Note: the PDK is modified. The flow below ran on IHP SG13G2 with a modified .lib file, in which the cells' delays, pin capacitances and power were randomly rescaled. The results are therefore not those of the original IHP SG13G2. The other PDK files (.lef, .gds, wire RC) are unchanged.

`src/rtl/lm07_poll_ctrl.sv`:
```
// lm07_poll_ctrl: SPI master and read scheduler for the LM07 sensor; optional alarm via LM07_ALARM_EN
module lm07_poll_ctrl #(
  parameter int CLK_DIV     = 2,
  parameter int POLL_PERIOD = 1000,
  parameter int FRAME_BITS  = 16
) (
  input  logic                  SYSCLK,
  input  logic                  RSTN,
  input  logic                  start,
  input  logic                  poll_en,
  output logic                  CS,
  output logic                  SCK,
  input  logic                  SIO,
  output logic [FRAME_BITS-1:0] temp_data,
  output logic                  temp_valid,
  output logic                  busy,
  input  logic [7:0]            hi_limit,
  input  logic                  alarm_clr,
  output logic                  alarm
);
  localparam int DW = CLK_DIV > 1 ? $clog2(CLK_DIV) : 1;
  localparam int BW = FRAME_BITS > 1 ? $clog2(FRAME_BITS) : 1;
  localparam int PW = POLL_PERIOD > 1 ? $clog2(POLL_PERIOD) : 1;
  localparam logic [2:0] IDLE   = 3'd0;
  localparam logic [2:0] SETUP  = 3'd1;
  localparam logic [2:0] SCK_HI = 3'd2;
  localparam logic [2:0] SCK_LO = 3'd3;
  localparam logic [2:0] HOLD   = 3'd4;
  localparam logic [2:0] GAP    = 3'd5;
  logic [2:0]            state;
  logic [DW-1:0]         div;
  logic [BW-1:0]         bits;
  logic [PW-1:0]         pcnt;
  logic                  pending;
  logic [FRAME_BITS-1:0] shift;
  logic                  tick, div_end, leave;
  assign tick    = poll_en && pcnt == PW'(POLL_PERIOD - 1);
  assign div_end = div == DW'(CLK_DIV - 1);
  assign leave   = state == IDLE && (pending || start);
  // free-running poll timer, held at 0 while polling is disabled
  always_ff @(posedge SYSCLK or negedge RSTN)
    if (!RSTN) pcnt <= '0;
    else pcnt <= (!poll_en || tick) ? '0 : pcnt + 1'b1;
  // single request slot; extra requests coalesce until the FSM leaves IDLE
  always_ff @(posedge SYSCLK or negedge RSTN)
    if (!RSTN) pending <= 1'b0;
    else pending <= leave ? 1'b0 : (pending | start | tick);
  // phase timer: every non-idle state lasts CLK_DIV cycles
  always_ff @(posedge SYSCLK or negedge RSTN)
    if (!RSTN) div <= '0;
    else div <= (state == IDLE || div_end) ? '0 : div + 1'b1;
  // frame sequencer: SCK rise edge also samples SIO
  always_ff @(posedge SYSCLK or negedge RSTN)
    if (!RSTN) begin
      state      <= IDLE;
      CS         <= 1'b1;
      SCK        <= 1'b0;
      busy       <= 1'b0;
      bits       <= '0;
      shift      <= '0;
      temp_data  <= '0;
      temp_valid <= 1'b0;
    end else begin
      temp_valid <= 1'b0;
      case (state)
        IDLE:
          if (leave) begin
            state <= SETUP;
            CS    <= 1'b0;
            busy  <= 1'b1;
            bits  <= '0;
          end
        SETUP:
          if (div_end) begin
            state <= SCK_HI;
            SCK   <= 1'b1;
            shift <= {shift[FRAME_BITS-2:0], SIO};
          end
        SCK_HI:
          if (div_end) begin
            state <= SCK_LO;
            SCK   <= 1'b0;
          end
        SCK_LO:
          if (div_end) begin
            bits <= bits + 1'b1;
            if (bits == BW'(FRAME_BITS - 1)) state <= HOLD;
            else begin
              state <= SCK_HI;
              SCK   <= 1'b1;
              shift <= {shift[FRAME_BITS-2:0], SIO};
            end
          end
        HOLD:
          if (div_end) begin
            state      <= GAP;
            CS         <= 1'b1;
            temp_data  <= shift;
            temp_valid <= 1'b1;
          end
        GAP:
          if (div_end) begin
            state <= IDLE;
            busy  <= 1'b0;
          end
        default: state <= IDLE;
      endcase
    end
`ifdef LM07_ALARM_EN
  // sticky over-temperature flag; a new set beats a simultaneous clear
  always_ff @(posedge SYSCLK or negedge RSTN)
    if (!RSTN) alarm <= 1'b0;
    else if (temp_valid && $signed(temp_data[FRAME_BITS-1-:8]) > $signed(hi_limit)) alarm <= 1'b1;
    else if (alarm_clr) alarm <= 1'b0;
`else
  logic unused_alarm_in;
  assign unused_alarm_in = ^{hi_limit, alarm_clr};
  assign alarm = 1'b0;
`endif
endmodule

```
`config.mk`:
```
export PLATFORM = ihp-sg13g2
export DESIGN_NAME = lm07_poll_ctrl
export DESIGN_NICKNAME = d
export VERILOG_FILES = /design/src/rtl/lm07_poll_ctrl.sv
export SDC_FILE = /design/constraint.sdc
export NUM_CORES = 1
export LEC_CHECK = 0
export ABC_AREA = 1
export CORE_MARGIN = 17
export CORE_UTILIZATION = 60
export CTS_CLUSTER_SIZE = 7
export DETAILED_ROUTE_END_ITERATION = 6
export DONT_BUFFER_PORTS = 1
export GPL_TIMING_DRIVEN = 1
export LIB_FILES = /design/modified/sg13g2_stdcell_typ_1p20V_25C.lib
export PLACE_DENSITY = 0.8
export SETUP_SLACK_MARGIN = 0.1
export SKIP_LAST_GASP = 1
export SLEW_MARGIN = 5
export SYNTH_ARGS = -nofsm -noshare
export SYNTH_HDL_FRONTEND = slang
export SYNTH_SLANG_ARGS = --single-unit
```
`constraint.sdc`:
```
create_clock -name SYSCLK -period 1.4 [get_ports SYSCLK]
set_clock_uncertainty 0.2 [all_clocks]
set_input_delay 0 -clock SYSCLK [delete_from_list [all_inputs] [get_ports SYSCLK]]
set_output_delay 0 -clock SYSCLK [all_outputs]
set_load 0.02 [all_outputs]
```
`ihp-sg13g2_excerpts/config.mk`:
```
# Some lines of ihp-sg13g2/config.mk
# The design's config.mk overrides what is set with ?=.
export DONT_USE_CELLS += \
sg13g2_lgcp_1 \
sg13g2_sighold \
sg13g2_slgcp_1 \
sg13g2_dfrbp_2
export IO_PLACER_V ?= Metal2
export IO_PLACER_H ?= Metal3
export CORE_MARGIN ?= 17.5
export PLACE_DENSITY ?= 0.65
export MIN_ROUTING_LAYER    ?= Metal2
export MAX_ROUTING_LAYER    ?= Metal5
```
`ihp-sg13g2_excerpts/tech.lef`:
```
# Some lines of ihp-sg13g2/lef/sg13g2_tech.lef
LAYER Metal1
  TYPE ROUTING ;
  DIRECTION HORIZONTAL ;
  PITCH 0.42 ;
  WIDTH 0.16 ;
END Metal1
LAYER Metal2
  TYPE ROUTING ;
  DIRECTION VERTICAL ;
  PITCH 0.48 ;
  WIDTH 0.20 ;
END Metal2
LAYER Metal3
  TYPE ROUTING ;
  DIRECTION HORIZONTAL ;
  PITCH 0.42 ;
  WIDTH 0.20 ;
END Metal3
LAYER Metal4
  TYPE ROUTING ;
  DIRECTION VERTICAL ;
  PITCH 0.48 ;
  WIDTH 0.20 ;
END Metal4
LAYER Metal5
  TYPE ROUTING ;
  DIRECTION HORIZONTAL ;
  PITCH 0.42 ;
  WIDTH 0.20 ;
END Metal5
# Some lines of ihp-sg13g2/lef/sg13g2_stdcell.lef
SITE CoreSite
  CLASS CORE ;
  SIZE 0.48 BY 3.78 ;
END CoreSite
```
`ihp-sg13g2_excerpts/setRC.tcl`:
```
# Some lines of ihp-sg13g2/setRC.tcl
# Resistance in kohm and capacitance in pF, per um of wire. Final timing uses extracted values instead.
set_layer_rc -layer Metal2 -resistance 2.53519E-03 -capacitance 1.69121E-04
set_layer_rc -layer Metal3 -resistance 1.54329E-03 -capacitance 1.82832E-04
set_layer_rc -layer Metal4 -resistance 6.31424E-04 -capacitance 1.66454E-04
set_layer_rc -layer Metal5 -resistance 6.84051E-04 -capacitance 8.57431E-05
set_wire_rc -signal -resistance 2.07259E-03 -capacitance 1.73072E-04
set_wire_rc -clock -resistance 2.48603E-03 -capacitance 1.44812E-04
```
`ihp-sg13g2_excerpts/modified/cells.lib`:
```
/* Modified .lib (not the original IHP SG13G2 values) */
/* Excerpt of the modified library that the flow read. Cells: for some kinds of gate, the type with
   the most total area after synthesis of the first run. Some cells of the worst setup path after
   synthesis of the first run are included. Some of that path's arcs have their delay table, with
   only the index points near the path's slews and loads. Further tables are examples, with their
   first few index points only. Other cells, attributes and tables are omitted. */
/* /design/modified/sg13g2_stdcell_typ_1p20V_25C.lib (modified) */
library (sg13g2_stdcell_typ_1p20V_25C) {
  delay_model : table_lookup;
  capacitive_load_unit (1,pf);
  leakage_power_unit : "1pW";
  time_unit : "1ns";
  voltage_unit : "1V";
  nom_voltage : 1.2;
  power_lut_template (POWER_7x7ds1) {
    variable_1 : input_transition_time;
    variable_2 : total_output_net_capacitance;
  }
  lu_table_template (TIMING_DELAY_7x7ds1) {
    variable_1 : input_net_transition;
    variable_2 : total_output_net_capacitance;
  }
  power_lut_template (passive_POWER_7x1ds1) {
    variable_1 : input_transition_time;
  }
  cell (sg13g2_a21oi_1) {
    area : 9.072;
    cell_leakage_power : 82.4234;
    pin (Y) {
      direction : "output";
      function : "!((A1*A2)+B1)";
      timing () {
        related_pin : "A2";
        timing_sense : negative_unate;
        timing_type : combinational;
        cell_fall (TIMING_DELAY_7x7ds1) {
          index_1 ("0.0186, 0.0966");
          index_2 ("0.001, 0.0234, 0.039");
          values ( \
            "0.0292967, 0.0926228, 0.13551", \
            "0.0485919, 0.117641, 0.160883" \
          );
        }
      }
      internal_power () {
        related_pin : "B1";
        rise_power (POWER_7x7ds1) {
          index_1 ("0.0186, 0.0966");
          index_2 ("0.001, 0.0234");
          values ( \
            "0.00224888, 0.00269757", \
            "0.00218927, 0.00244801" \
          );
        }
      }
    }
    pin (A1) {
      direction : "input";
      capacitance : 0.00385782;
    }
    pin (A2) {
      direction : "input";
      capacitance : 0.00390335;
    }
    pin (B1) {
      direction : "input";
      capacitance : 0.00368421;
    }
  }
  cell (sg13g2_and2_1) {
    area : 9.072;
    cell_leakage_power : 53.6679;
    pin (X) {
      direction : "output";
      function : "(A*B)";
      timing () {
        related_pin : "A";
        timing_sense : positive_unate;
        timing_type : combinational;
        cell_rise (TIMING_DELAY_7x7ds1) {
          index_1 ("0.0186, 0.0966, 0.174");
          index_2 ("0.001, 0.0234, 0.039");
          values ( \
            "0.0364636, 0.0742951, 0.0983318", \
            "0.054168, 0.0925348, 0.11653", \
            "0.065786, 0.104607, 0.128726" \
          );
        }
      }
    }
    pin (A) {
      direction : "input";
      capacitance : 0.00287309;
    }
    pin (B) {
      direction : "input";
      capacitance : 0.00286582;
    }
  }
  cell (sg13g2_buf_4) {
    area : 14.5152;
    cell_leakage_power : 158.556;
    pin (X) {
      direction : "output";
      function : "A";
      timing () {
        related_pin : "A";
        timing_sense : positive_unate;
        timing_type : combinational;
        cell_rise (TIMING_DELAY_7x7ds1) {
          index_1 ("0.0966, 0.174, 0.3294");
          index_2 ("0.001, 0.0936, 0.156");
          values ( \
            "0.0979289, 0.164738, 0.202838", \
            "0.1236, 0.192561, 0.230513", \
            "0.161834, 0.235463, 0.272455" \
          );
        }
      }
    }
    pin (A) {
      direction : "input";
      capacitance : 0.00510897;
    }
  }
  cell (sg13g2_dfrbpq_1) {
    area : 48.9888;
    cell_leakage_power : 178.681;
    pin (Q) {
      direction : "output";
      function : "IQ";
      timing () {
        related_pin : "CLK";
        timing_sense : non_unate;
        timing_type : rising_edge;
        cell_rise (TIMING_DELAY_7x7ds1) {
          index_1 ("0.0186, 0.0966, 0.174");
          index_2 ("0.001, 0.0234, 0.039, 0.0648");
          values ( \
            "0.148496, 0.210478, 0.251628, 0.319905", \
            "0.184189, 0.246717, 0.287977, 0.355914", \
            "0.208574, 0.270987, 0.312237, 0.380163" \
          );
        }
      }
    }
    pin (CLK) {
      direction : "input";
      capacitance : 0.0034898;
      internal_power () {
        rise_power (passive_POWER_7x1ds1) {
          index_1 ("0.0186, 0.0966");
          values ( \
            "0.00883744, 0.0085284" \
          );
        }
      }
    }
    pin (D) {
      direction : "input";
      capacitance : 0.00178872;
    }
    pin (RESET_B) {
      direction : "input";
      capacitance : 0.00640919;
    }
    ff (IQ,IQN) {
      clear : "RESET_B'";
      clocked_on : "CLK";
      next_state : "D";
    }
  }
  cell (sg13g2_inv_1) {
    area : 5.4432;
    cell_leakage_power : 23.9412;
    pin (Y) {
      direction : "output";
      function : "!(A)";
    }
    pin (A) {
      direction : "input";
      capacitance : 0.00361299;
    }
  }
  cell (sg13g2_inv_2) {
    area : 7.2576;
    pin (Y) {
      direction : "output";
      function : "!(A)";
      timing () {
        related_pin : "A";
        timing_sense : negative_unate;
        timing_type : combinational;
        cell_fall (TIMING_DELAY_7x7ds1) {
          index_1 ("0.0966, 0.174, 0.3294");
          index_2 ("0.001, 0.0468");
          values ( \
            "0.0260058, 0.0891092", \
            "0.0326513, 0.114904", \
            "0.0409889, 0.153426" \
          );
        }
      }
    }
    pin (A) {
      direction : "input";
      capacitance : 0.00715035;
    }
  }
  cell (sg13g2_mux2_1) {
    area : 18.144;
    cell_leakage_power : 125.633;
    pin (X) {
      direction : "output";
      function : "(!S*A0)+(S*A1)";
      timing () {
        related_pin : "A0";
        timing_sense : positive_unate;
        timing_type : combinational;
        cell_rise (TIMING_DELAY_7x7ds1) {
          index_1 ("0.0186, 0.0966");
          index_2 ("0.001, 0.0234, 0.039");
          values ( \
            "0.0590995, 0.111927, 0.145133", \
            "0.0856657, 0.138743, 0.172021" \
          );
        }
      }
    }
    pin (A0) {
      direction : "input";
      capacitance : 0.00266933;
    }
    pin (A1) {
      direction : "input";
      capacitance : 0.00276923;
    }
    pin (S) {
      direction : "input";
      capacitance : 0.0048483;
    }
  }
  cell (sg13g2_nand2_1) {
    area : 7.2576;
    cell_leakage_power : 39.8103;
    pin (Y) {
      direction : "output";
      function : "!(A*B)";
      timing () {
        related_pin : "A";
        timing_sense : negative_unate;
        timing_type : combinational;
        cell_fall (TIMING_DELAY_7x7ds1) {
          index_1 ("0.0186, 0.0966");
          index_2 ("0.001, 0.0234, 0.039");
          values ( \
            "0.0274359, 0.112969, 0.170974", \
            "0.0481674, 0.150695, 0.209461" \
          );
        }
      }
    }
    pin (A) {
      direction : "input";
      capacitance : 0.0032611;
    }
    pin (B) {
      direction : "input";
      capacitance : 0.00336528;
    }
  }
  cell (sg13g2_nor2_1) {
    area : 7.2576;
    cell_leakage_power : 29.0232;
    pin (Y) {
      direction : "output";
      function : "!(A+B)";
      internal_power () {
        related_pin : "B";
        rise_power (POWER_7x7ds1) {
          index_1 ("0.0186, 0.0966, 0.174");
          index_2 ("0.001, 0.0234");
          values ( \
            "0.00182498, 0.00216632", \
            "0.00175682, 0.00195938", \
            "0.00188272, 0.00194131" \
          );
        }
      }
    }
    pin (A) {
      direction : "input";
      capacitance : 0.0040441;
    }
    pin (B) {
      direction : "input";
      capacitance : 0.00388235;
    }
  }
  cell (sg13g2_nor2_2) {
    area : 10.8864;
    pin (Y) {
      direction : "output";
      function : "!(A+B)";
      timing () {
        related_pin : "A";
        timing_sense : negative_unate;
        timing_type : combinational;
        cell_rise (TIMING_DELAY_7x7ds1) {
          index_1 ("0.0186, 0.0966");
          index_2 ("0.039, 0.0648");
          values ( \
            "0.112154, 0.167418", \
            "0.135458, 0.191035" \
          );
        }
      }
    }
    pin (A) {
      direction : "input";
      capacitance : 0.00771842;
    }
    pin (B) {
      direction : "input";
      capacitance : 0.00745375;
    }
  }
  cell (sg13g2_o21ai_1) {
    area : 9.072;
    cell_leakage_power : 50.656;
    pin (Y) {
      direction : "output";
      function : "!((A1+A2)*B1)";
      timing () {
        related_pin : "A1";
        timing_sense : negative_unate;
        timing_type : combinational;
        cell_rise (TIMING_DELAY_7x7ds1) {
          index_1 ("0.0186, 0.0966, 0.174");
          index_2 ("0.001, 0.0234, 0.039");
          values ( \
            "0.0528048, 0.176665, 0.261477", \
            "0.0753252, 0.202265, 0.287301", \
            "0.0899684, 0.224174, 0.309521" \
          );
        }
      }
    }
    pin (A1) {
      direction : "input";
      capacitance : 0.00438302;
    }
    pin (A2) {
      direction : "input";
      capacitance : 0.00434278;
    }
    pin (B1) {
      direction : "input";
      capacitance : 0.00417252;
    }
  }
  cell (sg13g2_tielo) {
    area : 7.2576;
    cell_leakage_power : 42.8075;
    pin (L_LO) {
      direction : "output";
      function : "0";
    }
  }
  cell (sg13g2_xnor2_1) {
    area : 14.5152;
    cell_leakage_power : 83.7498;
    pin (Y) {
      direction : "output";
      function : "!(A^B)";
      timing () {
        related_pin : "A";
        timing_sense : non_unate;
        timing_type : combinational;
        cell_rise (TIMING_DELAY_7x7ds1) {
          index_1 ("0.0186, 0.0966");
          index_2 ("0.001, 0.0234, 0.039");
          values ( \
            "0.0478686, 0.164045, 0.243185", \
            "0.0721053, 0.192353, 0.271814" \
          );
        }
      }
    }
    pin (A) {
      direction : "input";
      capacitance : 0.00680237;
    }
    pin (B) {
      direction : "input";
      capacitance : 0.00615686;
    }
  }
}
```
Results with the modified .lib:
* Yosys cells after proc, flatten, opt, wreduce, memory -nomap -nowiden
Index checks and enable logic that the tools add are counted.
** Operators by class
- $add $sub $neg :: 3
- Eq/ne operators :: 14
- Multiplexer cells :: 29
- Bitwise gates (word level) :: 2
- Reductions and logical operators :: 19
** Operator list (count)
- 2-to-1 mux 16 bit :: 3
- case mux 16 bit (2 select lines) :: 1
- 2-to-1 mux 3 bit :: 7
- case mux 3 bit (6 select lines) :: 1
- inequality test 2 bit, second input constant :: 7
- adder 10 x 1 -> 10 bit, second input constant :: 1
- equality test 10 bit, second input constant :: 1
- 2-to-1 mux 1 bit :: 10
- 2-to-1 mux 10 bit :: 1
- AND reduction 3 bit :: 3
- 2-to-1 mux 4 bit :: 2
- case mux 4 bit (2 select lines) :: 1
- nonzero test 2 bit :: 4
- equality test 3 x 2 -> 1 bit, second input constant :: 2
- equality test 3 bit, second input constant :: 2
- AND reduction 6 bit :: 1
- AND reduction 5 bit :: 1
- adder 4 x 1 -> 4 bit, second input constant :: 1
- equality test 4 bit, second input constant :: 1
- case mux 1 bit (2 select lines) :: 2
- AND reduction 4 bit :: 1
- equality test 3 x 1 -> 1 bit, second input constant :: 1
- logical NOT 3 bit :: 1
- logical OR 1 bit :: 3
- 7 further kinds :: 9
** Storage, ports and cells
- Bits in registers :: 55
- Output and inout bits :: 21
- Word-level logic and storage cells :: 78

* Longest topological paths before layout
Gate-level depths: netlist of the first run.
- Depth after elaboration :: 4
- Mapped depth :: 9
- Depth with buffers taken out :: 9

* Worst setup path before layout of the first run
Ideal clock, no wire load.
- Path kind :: register to register
- Start :: register state[0]
- End :: register shift[10]
- Setup time :: 113 ps
- Data arrival time :: 664 ps
- Slack :: 423 ps
- Stages on the path, launching flop included :: 7
- Clock period less this slack :: 977 ps
- Cells stage by stage :: dfrbpq_1 > inv_2 > nor2_2 > nand2_1 > nor2_2 > buf_4 > a21oi_1
** On the way
- Word-level cells in the longest chain between the ends :: 3
- Elaborated cells on any way between the ends :: 8
- Those cells by class :: 5 x eq/ne; 1 x mux; 2 x reduce/logical
** RTL lines
- start: declaration :: RTL line 30 : logic [2:0] state;
- start signal: assignment :: RTL line 55 : state <= IDLE;
- start signal: assignment :: RTL line 68 : state <= SETUP;
- start signal: assignment :: RTL line 75 : state <= SCK_HI;
- equality test 3 x 2 -> 1 bit / equality test 3 x 1 -> 1 bit (equally long branches) :: RTL line 65 : case (state)
- inequality test 2 bit (no source line) / nonzero test 2 bit (equally long branches)
- AND reduction 4 bit (no source line)
- end signal: assignment :: RTL line 77 : shift <= {shift[FRAME_BITS-2:0], SIO};
- end signal: assignment :: RTL line 91 : shift <= {shift[FRAME_BITS-2:0], SIO};
- end: declaration :: RTL line 35 : logic [FRAME_BITS-1:0] shift;
Parallel ways exist; a longest one is shown, timed or not.
A chain may end at the register's enable or synchronous reset.

* Final worst setup path of the first run
- Start :: register bits[1]
- End :: register shift[5]
** On the way
- Word-level cells in the longest chain between the ends :: 3
** RTL lines
- start: declaration :: RTL line 32 : logic [BW-1:0] bits;
- start signal: assignment :: RTL line 86 : bits <= bits + 1'b1;
- equality test 4 bit :: RTL line 87 : if (bits == BW'(FRAME_BITS - 1)) state <= HOLD;
- inequality test 2 bit (no source line)
- AND reduction 4 bit (no source line)
Every way passes these cells.

* The excerpt's cells in the synthesized netlist of the first run
** Instances and area
- dfrbpq_1 :: count 55, total area 2694.4 sq um
- a21oi_1 :: count 29, total area 263.1 sq um
- nor2_1 :: count 34, total area 246.8 sq um
- o21ai_1 :: count 21, total area 190.5 sq um
- inv_1 :: count 31, total area 168.7 sq um
- nand2_1 :: count 22, total area 159.7 sq um
- nor2_2 :: count 6, total area 65.3 sq um
- buf_4 :: count 4, total area 58.1 sq um
- and2_1 :: count 5, total area 45.4 sq um
- inv_2 :: count 3, total area 21.8 sq um
- mux2_1 :: count 1, total area 18.1 sq um
- xnor2_1 :: count 1, total area 14.5 sq um
- tielo :: count 1, total area 7.3 sq um
- types not in the excerpt (13) :: count 28, total area 319.3 sq um
- all cells :: count 241, total area 4272.8 sq um

* Slew, load and delay along the worst setup path after synthesis of the first run
Ideal clock, no wire load.
** Start of the path
- Path kind :: register to register
- Launch clock arrival :: 0.0000 ns
** Arcs
- dfrbpq_1 :: arc CLK -> Q, transitions rise -> rise, input slew 0.0000 ns, fanout 5, load 0.0264 pF, cell delay 0.2098 ns, arrival at the output 0.2098 ns
- inv_2 :: arc A -> Y, transitions rise -> fall, input slew 0.1095 ns, fanout 3, load 0.0151 pF, cell delay 0.0476 ns, arrival at the output 0.2574 ns
- nor2_2 :: arc B -> Y, transitions fall -> rise, input slew 0.0337 ns, fanout 2, load 0.0066 pF, cell delay 0.0391 ns, arrival at the output 0.2965 ns
- nand2_1 :: arc A -> Y, transitions rise -> fall, input slew 0.0399 ns, fanout 1, load 0.0078 pF, cell delay 0.0604 ns, arrival at the output 0.3569 ns
- nor2_2 :: arc A -> Y, transitions fall -> rise, input slew 0.0586 ns, fanout 6, load 0.0406 pF, cell delay 0.1276 ns, arrival at the output 0.4845 ns
- buf_4 :: arc A -> X, transitions rise -> rise, input slew 0.1356 ns, fanout 10, load 0.0396 pF, cell delay 0.1392 ns, arrival at the output 0.6237 ns
- a21oi_1 :: arc A2 -> Y, transitions rise -> fall, input slew 0.0520 ns, fanout 1, load 0.0018 pF, cell delay 0.0399 ns, arrival at the output 0.6636 ns
** At the end point
- Data arrival time :: 0.6636 ns
- Data required time :: 1.0869 ns
- Slack :: 0.4233 ns

Results with the modified .lib:
==> impl_metrics.json, run 1 <==
{
  "max_stage_delay_ns": 0.21,
  "worst_ep_required_time_ns": 1.30,
  "cts_tree": "built",
  "final_worst_path_cycle_share_pct": 85.1,
  "finalHoldViolCount": 0,
  "cts_buffers": 9,
  "status": "complete, but fails checks",
  "slowest_stage_cell_cp": "sg13g2_dfrbpq_1",
  "floorplan.io_pins": 35,
  "worstPathCellList": "nand2_2 > nor2_1 > nand2_2 > nor2_2 > nor2_2 > buf_8 > buf_1 > nor2_1 > a21oi_1",
  "grt_first_pass_wirelength_um": 9540,
  "num_vias": 1528,
  "layout.cell_area.non_filler_um2": 4520,
  "io_buffers": 0,
  "dieHeight_um": 118,
  "cap_viol_max_count": 0,
  "seq_area_frac_synth_pct": 63.1,
  "setup-tns-final_ns": 0,
  "final_layout_size_suffix_gt1_share_pct": 10.4,
  "leakagePower_nw": 100,
  "grt_remaining_overflow": 0,
  "dieWidth_um": 118,
  "power_density_nw_per_um2": 914,
  "crit_path_max_fanout": 8,
  "worstSetupStartpointType": "register",
  "failed_checks": "max-fanout violations",
  "number_of_antenna_violations_at_the_first_check_in_global_routing": 0,
  "post_layout_nonfiller_instances": 260,
  "detail_route.vias_per_cell": 5.88,
  "worst_slack_ns": 0.209,
  "path_delay_family": "simple AND/OR/NAND/NOR gates",
  "cts_htree_levels": 3,
  "finalSetupViolCount": 0,
  "hpwl_um": 3910,
  "yosysWarningCount": 1,
  "setup_repair_after_global_routing_missed_its_margin": "false",
  "diodes": 0,
  "synthDistinctLibCells": 26,
  "final_number_of_max_transition_violations": 0,
  "minimum_clock_period_ns": 1.19,
  "design.final.nets": 275,
  "pin_count_of_the_biggest_net_entering_global_routing": 56,
  "worstSetupEndpointType": "register",
  "place_congestion": 0.468,
  "clock_insertion_delay_at_the_later_pin_of_the_skew_report_ns": 0.21,
  "final_core_util_pct": 67.7,
  "timing.hold.worst.class": "in2reg",
  "synth.ff_latch_count": 55,
  "worstPathBufferInverterCount": 2,
  "die_area_um2": 14000,
  "max_slew.worst_pin.slew_ns": 0.172,
  "wl_per_cell_um": 21.1,
  "arrival_time_reported_for_the_critical_path_endpoint_ns": 1.09,
  "grt_pass1_vias": 1592,
  "syn-instance-count": 241,
  "detail_route.iter0.violations": 71,
  "placedCellCount": 244,
  "postRouteAntennaNets": 0,
  "placement.cell_area_um2": 4250,
  "rows": 21,
  "number_of_max_fanout_violations_in_the_final_report": 1,
  "worst_ir_drop_vdd_mv": 10.4,
  "worst_setup_hold_path_clk_slew_ns": 0.05,
  "remaining_drc_errors": 0,
  "net_count_after_synthesis": 255,
  "setup.worst_path.class": "reg2reg",
  "hold_slack_ns": 0.0112,
  "tap-cell-count": 0,
  "report.power.total_mw": 4.13,
  "clock_tree.root_cell": "sg13g2_buf_4",
  "syn_area_per_cell_um2": 17.7,
  "post_synthesis_cell_area_um2": 4270,
  "grt_util_all_layers_pct": 6.02,
  "wirelength_um": 5490,
  "start_util_pct": 64.1,
  "core-area_um2": 6670,
  "numClockSinks": 55,
  "max_transition_margin_pct": 93.1,
  "clock_path_buffers": 2,
  "synthToLayoutAreaGrowth_pct": 5.69,
  "fmaxAchievable_ghz": 0.840,
  "dp_slack_ns": 0.221,
  "detailedRoute.firstPassIterationCount": 4
}
## routing by layer
layer	GRT usage [%]	up-vias	wire [um]
Metal1	-	857	-
Metal2	15.8	657	3070
Metal3	8.99	14	2340
Metal4	0.135	0	81
Metal5	0	-	0
## worst reg2reg max path, stage delays in order (launching register included)
cell,delay (ns)
sg13g2_dfrbpq_1,0.21
sg13g2_nand2_2,0.07
sg13g2_nor2_1,0.10
sg13g2_nand2_2,0.08
sg13g2_nor2_2,0.06
sg13g2_nor2_2,0.05
sg13g2_buf_8,0.08
sg13g2_buf_1,0.13
sg13g2_nor2_1,0.07
sg13g2_a21oi_1,0.03
## cells by family after synthesis
family / count (synthesis) / share of synthesized area [%]
other: 1 / 0.170
xor gates and xnor gates: 1 / 0.340
and+or+nand+nor: 89 / 17.6
DFF: 55 / 63.1
buffers and inverters: 42 / 7.30
muxes: 1 / 0.425
AOI/OAI and AO/OA: 52 / 11.1
## state kept, by name (all words and copies together) (netlist names)
signal,count
shift,16
temp_data,16
pcnt,10
bits,4
state,3
CS,1
SCK,1
busy,1
div,1
pending,1
temp_valid,1
## cells in the final DEF (no fill, tap or decap)
| cell type | instances |
|---|---|
| sg13g2_xnor2_1 | 1 |
| sg13g2_dlygate4sd3_1 | 5 |
| sg13g2_and2_1 | 5 |
| sg13g2_nor2_2 | 6 |
| sg13g2_nor3_1 | 9 |
| sg13g2_nand3b_1 | 1 |
| sg13g2_dfrbpq_1 | 55 |
| sg13g2_buf_8 | 1 |
| sg13g2_buf_16 | 1 |
| sg13g2_buf_2 | 3 |
| sg13g2_and3_1 | 3 |
| sg13g2_inv_1 | 32 |
| sg13g2_tielo | 1 |
| sg13g2_nand3_1 | 1 |
| sg13g2_and4_1 | 1 |
| sg13g2_nand2_2 | 3 |
| sg13g2_buf_1 | 7 |
| sg13g2_a21oi_1 | 29 |
| sg13g2_nand2_1 | 22 |
| sg13g2_inv_2 | 3 |
| sg13g2_mux2_1 | 1 |
| sg13g2_nor2_1 | 34 |
| sg13g2_a22oi_1 | 2 |
| sg13g2_o21ai_1 | 21 |
| sg13g2_nor2b_1 | 2 |
| sg13g2_nor3_2 | 1 |
| sg13g2_buf_4 | 9 |
| sg13g2_nand4_1 | 1 |
## cells in the mapped netlist
| cell type | n | area, um^2 |
|---|---|---|
| sg13g2_dfrbpq_1 | 55 | 2690 |
| sg13g2_nor2_1 | 34 | 247 |
| sg13g2_inv_1 | 31 | 169 |
| sg13g2_a21oi_1 | 29 | 263 |
| sg13g2_nand2_1 | 22 | 160 |
| sg13g2_o21ai_1 | 21 | 191 |
| sg13g2_nor3_1 | 9 | 81.6 |
| sg13g2_nor2_2 | 6 | 65.3 |
| sg13g2_and2_1 | 5 | 45.4 |
| sg13g2_buf_4 | 4 | 58.1 |
| sg13g2_and3_1 | 3 | 38.1 |
| sg13g2_inv_2 | 3 | 21.8 |
| sg13g2_nand2_2 | 3 | 32.7 |
| sg13g2_a22oi_1 | 2 | 21.7 |
| sg13g2_buf_8 | 2 | 47.2 |
| sg13g2_nor2b_1 | 2 | 18.1 |
| sg13g2_and4_1 | 1 | 14.5 |
| sg13g2_buf_1 | 1 | 7.26 |
| sg13g2_buf_2 | 1 | 9.07 |
| sg13g2_mux2_1 | 1 | 18.1 |
| sg13g2_nand3_1 | 1 | 9.07 |
| sg13g2_nand3b_1 | 1 | 12.7 |
| sg13g2_nand4_1 | 1 | 10.9 |
| sg13g2_nor3_2 | 1 | 16.3 |
| sg13g2_tielo | 1 | 7.26 |
| sg13g2_xnor2_1 | 1 | 14.5 |
## cell type report
type	count	area (um^2)
Sequential cell	55	2690
Fill cell	302	2150
Multi-Input combinational cell	143	1260
Timing Repair Buffer	17	229
Inverter	34	191
Clock buffer	9	131
Tie cell	1	7.26
Clock inverter	1	5.44
## power breakdown
part	switching (mW)	internal, mW
sequential	0.385	2.27
combinational	0.568	0.283
clock	0.369	0.252
## repair_timing
| item | in CTS | in global routing |
|---|---|---|
| endpoints found under the hold margin | 76 | 56 |
| gates resized for setup | 0 | 0 |
| hold buffers | 3 | 3 |
| setup buffers | 0 | 0 |
## worst paths after layout
path,from,to,slack (ns),cells after the start
max,bits[1]$_DFFE_PN0P_,shift[5]$_DFFE_PN0P_,0.21,9
min,SIO,shift[0]$_DFFE_PN0P_,0.01,3
max reg2reg,bits[1]$_DFFE_PN0P_,shift[5]$_DFFE_PN0P_,0.21,9
min reg2reg,pcnt[0]$_DFF_PN0_,pcnt[0]$_DFF_PN0_,0.07,1
max in group asynchronous,RSTN,state[1]$_DFFE_PN0P_,0.74,2
min in group asynchronous,RSTN,shift[8]$_DFFE_PN0P_,0.22,2
No activity file was read; power rests on OpenSTA's default activity.
==> run 2: changes to the inputs <==
--- a/config.mk
+++ b/config.mk
@@ -7,13 +7,13 @@
 export LEC_CHECK = 0
 export ABC_AREA = 1
 export CORE_MARGIN = 17
-export CORE_UTILIZATION = 60
+export CORE_UTILIZATION = 54
 export CTS_CLUSTER_SIZE = 7
 export DETAILED_ROUTE_END_ITERATION = 6
 export DONT_BUFFER_PORTS = 1
 export GPL_TIMING_DRIVEN = 1
 export LIB_FILES = /design/modified/sg13g2_stdcell_typ_1p20V_25C.lib
-export PLACE_DENSITY = 0.8
+export PLACE_DENSITY = 0.76
 export SETUP_SLACK_MARGIN = 0.1
 export SKIP_LAST_GASP = 1
 export SLEW_MARGIN = 5
==> constraint.sdc (replaced) <==
create_clock -name SYSCLK -period 1 [get_ports SYSCLK]
set_clock_uncertainty 0.2 [all_clocks]
set_input_delay 0 -clock SYSCLK [delete_from_list [all_inputs] [get_ports SYSCLK]]
set_output_delay 0 -clock SYSCLK [all_outputs]
set_load 0.02 [all_outputs]
Results with the modified .lib:
==> run 2 against run 1 <==
  * The run ends with negative hold slack, negative setup slack unresolved
  * Sequential power increased by 43%
  * Register-to-register slack worse by 0.23 ns
  * Utilization rose by 2.2 points
  * Combinational power grew 150%
  * Worst setup slack lost 0.23 ns
  * Sequential share of layout area is 9.2 points lower
  * Critical path depth shrank 1
  * Non-clock buffer count rose by 35
  * First-iteration DRC count grew 27%
  * Hold slack worse by 0.33 ns
  * Global-route usage is 0.25 points higher
  * Critical path type unchanged
  * Largest power group unchanged
  * Highest routed layer unchanged
==> impl_metrics.json, run 2 (synthesis results as in run 1) <==
{
  "clockPowerShare_pct": 14.3,
  "wl_per_cell_um": 22.5,
  "grt_util_all_layers_pct": 6.27,
  "sequentialPowerShare_pct": 55.1,
  "numClockSinks": 55,
  "layout.cells.most_common": "sg13g2_dfrbpq_1",
  "comb_power_share_pct": 30.6,
  "max_transition_margin_pct": 93.6,
  "hpwl_um": 4040,
  "power_density_nw_per_um2": 1280,
  "pin_count_of_the_biggest_net_entering_global_routing": 56,
  "postRouteAntennaNets": 0,
  "cts_buffers": 9,
  "layout_common_cells": "sg13g2_dfrbpq_1 (48), sg13g2_inv_1 (30), sg13g2_nor2_2 (28)",
  "worst_ir_drop_vdd_mv": 11.4,
  "arrival_time_reported_for_the_critical_path_endpoint_ns": 0.93,
  "cap_viol_max_count": 0,
  "clock_tree.root_cell": "sg13g2_buf_4",
  "diodes": 0,
  "setup_repair_after_global_routing_missed_its_margin": "true",
  "num_vias": 1744,
  "detailedRoute.firstPassIterationCount": 4,
  "setup-tns-final_ns": -0.229,
  "wirelength_um": 6760,
  "power_switching_share_pct": 33.3,
  "timing.hold.worst.class": "in2async",
  "regToRegEndpoint": "shift[1]$_DFFE_PN0P_",
  "dieHeight_um": 123,
  "number_of_max_fanout_violations_in_the_final_report": 0,
  "final_worst_path_cycle_share_pct": 103,
  "cts_tree": "built",
  "number_of_antenna_violations_at_the_first_check_in_global_routing": 0,
  "clock_insertion_delay_at_the_later_pin_of_the_skew_report_ns": 0.22,
  "start_util_pct": 55.6,
  "reg2reg_slack_ns": -0.03,
  "cts_htree_levels": 3,
  "crit_path_max_fanout": 8,
  "final_core_util_pct": 69.9,
  "grt_first_pass_wirelength_um": 10800,
  "detail_route.vias_per_cell": 5.79,
  "setup.worst_path.class": "reg2reg",
  "worst-r2r-cell-count": 8,
  "tap-cell-count": 0,
  "dieWidth_um": 123,
  "placement.cell_area_um2": 4450,
  "worstSetupEndpointType": "register",
  "place_congestion": 0.468,
  "grt_pass1_vias": 1768,
  "finalSetupViolCount": 16,
  "reg.largest.list": "shift: 16 flops, temp_data: 16 flops, pcnt: 10 flops",
  "detail_route.iter0.violations": 90,
  "failed_checks": "negative hold slack, negative setup slack",
  "final_layout_size_suffix_gt1_share_pct": 35.9,
  "worstSetupStartpointType": "register",
  "status": "complete, but fails checks",
  "post_cts_hold_buffer_count": 5,
  "power_switching_mw": 2.29,
  "grt_remaining_overflow": 0,
  "leakagePower_nw": 117,
  "design.final.nets": 310,
  "die_area_um2": 15100,
  "minimum_clock_period_ns": 1.03,
  "worst_ep_required_time_ns": 0.90,
  "layout.cell_area.non_filler_um2": 5370,
  "io_buffers": 0,
  "launching_point_of_the_worst_reg2reg_path": "bits[1]$_DFFE_PN0P_",
  "rows": 23,
  "core-area_um2": 7680,
  "floorplan.io_pins": 35,
  "final_number_of_max_transition_violations": 0,
  "worst_slack_ns": -0.0257,
  "clock_path_buffers": 2,
  "power_report.internal_total_mw": 4.59,
  "fmaxAchievable_ghz": 0.975,
  "max_slew.worst_pin.slew_ns": 0.160,
  "synthToLayoutAreaGrowth_pct": 25.6,
  "finalHoldViolCount": 55,
  "hold_slack_ns": -0.323,
  "remaining_drc_errors": 0,
  "worst_setup_hold_path_clk_slew_ns": 0.05
}
## run 2: changes by cell type in the layout (fill, tap and decap cells not counted), sizes merged
cell,change
buf,+41
## run 2: critical path, cell delays in order, from the launching register on
cell and delay, ns:
sg13g2_dfrbpq_2 0.19, sg13g2_nand2_2 0.06, sg13g2_nor2_2 0.06, sg13g2_nand2_2 0.07
sg13g2_nor2_2 0.06, sg13g2_nor2_2 0.05, sg13g2_buf_2 0.08, sg13g2_buf_8 0.08
sg13g2_a21oi_1 0.06
## run 2: final cells by class
type	count	area, um^2
clock buffer	15	174
fill	324	2310
inverter	34	198
timing repair buffer	52	795
sequential	55	2710
tie	1	7.26
clock inverter	1	5.44
multi-input combinational	143	1480
## run 2: metrics by stage
stage          total power, mW  cells  setup slack [ns]
6_report                  6.88    301           -0.0257
5_1_grt                   7.23    301           -0.0768
4_1_cts                   6.72    298           -0.0100
3_5_place_dp              5.18    258          -0.00694
3_3_place_gp              5.13    258           0.00727
2_1_floorplan             4.70    241            0.0705
## run 2: worst max path at each step
stage / from / to / slack [ns] / cells after the start
after detailed placement: bits[0]$_DFFE_PN0P_ / shift[5]$_DFFE_PN0P_ / -0.007 / 9
after global placement: bits[0]$_DFFE_PN0P_ / shift[9]$_DFFE_PN0P_ / 0.007 / 9
after floorplan: state[0]$_DFFE_PN0P_ / shift[11]$_DFFE_PN0P_ / 0.07 / 7
final: bits[1]$_DFFE_PN0P_ / shift[1]$_DFFE_PN0P_ / -0.03 / 8
after CTS: bits[1]$_DFFE_PN0P_ / shift[2]$_DFFE_PN0P_ / -0.01 / 9
after global routing: bits[1]$_DFFE_PN0P_ / shift[4]$_DFFE_PN0P_ / -0.08 / 8
## run 2: what timing repair did
| item | 4_1_cts | 5_1_grt |
|---|---|---|
| hold endpoints to repair | 76 | 55 |
| pin swaps | 15 | 9 |
| endpoints found under the setup margin | 44 | 53 |
| gates resized for setup | 56 | 27 |
| setup buffers | 19 | 3 |
## run 2: power by group through the flow
| stage | clock network [mW] | logic, mW | registers, mW |
|---|---|---|---|
| final | 0.985 | 2.10 | 3.79 |
| after global routing | 1.08 | 2.30 | 3.85 |
| after CTS | 0.997 | 1.94 | 3.79 |
| after detailed placement | 0 | 1.40 | 3.78 |
| after global placement | 0 | 1.37 | 3.76 |
| after floorplan | 0 | 1.03 | 3.67 |
## run 2: layer usage
layer | vias to the layer above | routed length (um) | GRT usage (%)
Metal2 | 787 | 4000 | 17.6
Metal3 | 25 | 2670 | 8.64
Metal5 | - | 0 | 0
Metal4 | 0 | 94 | 0
Metal1 | 932 | - | -
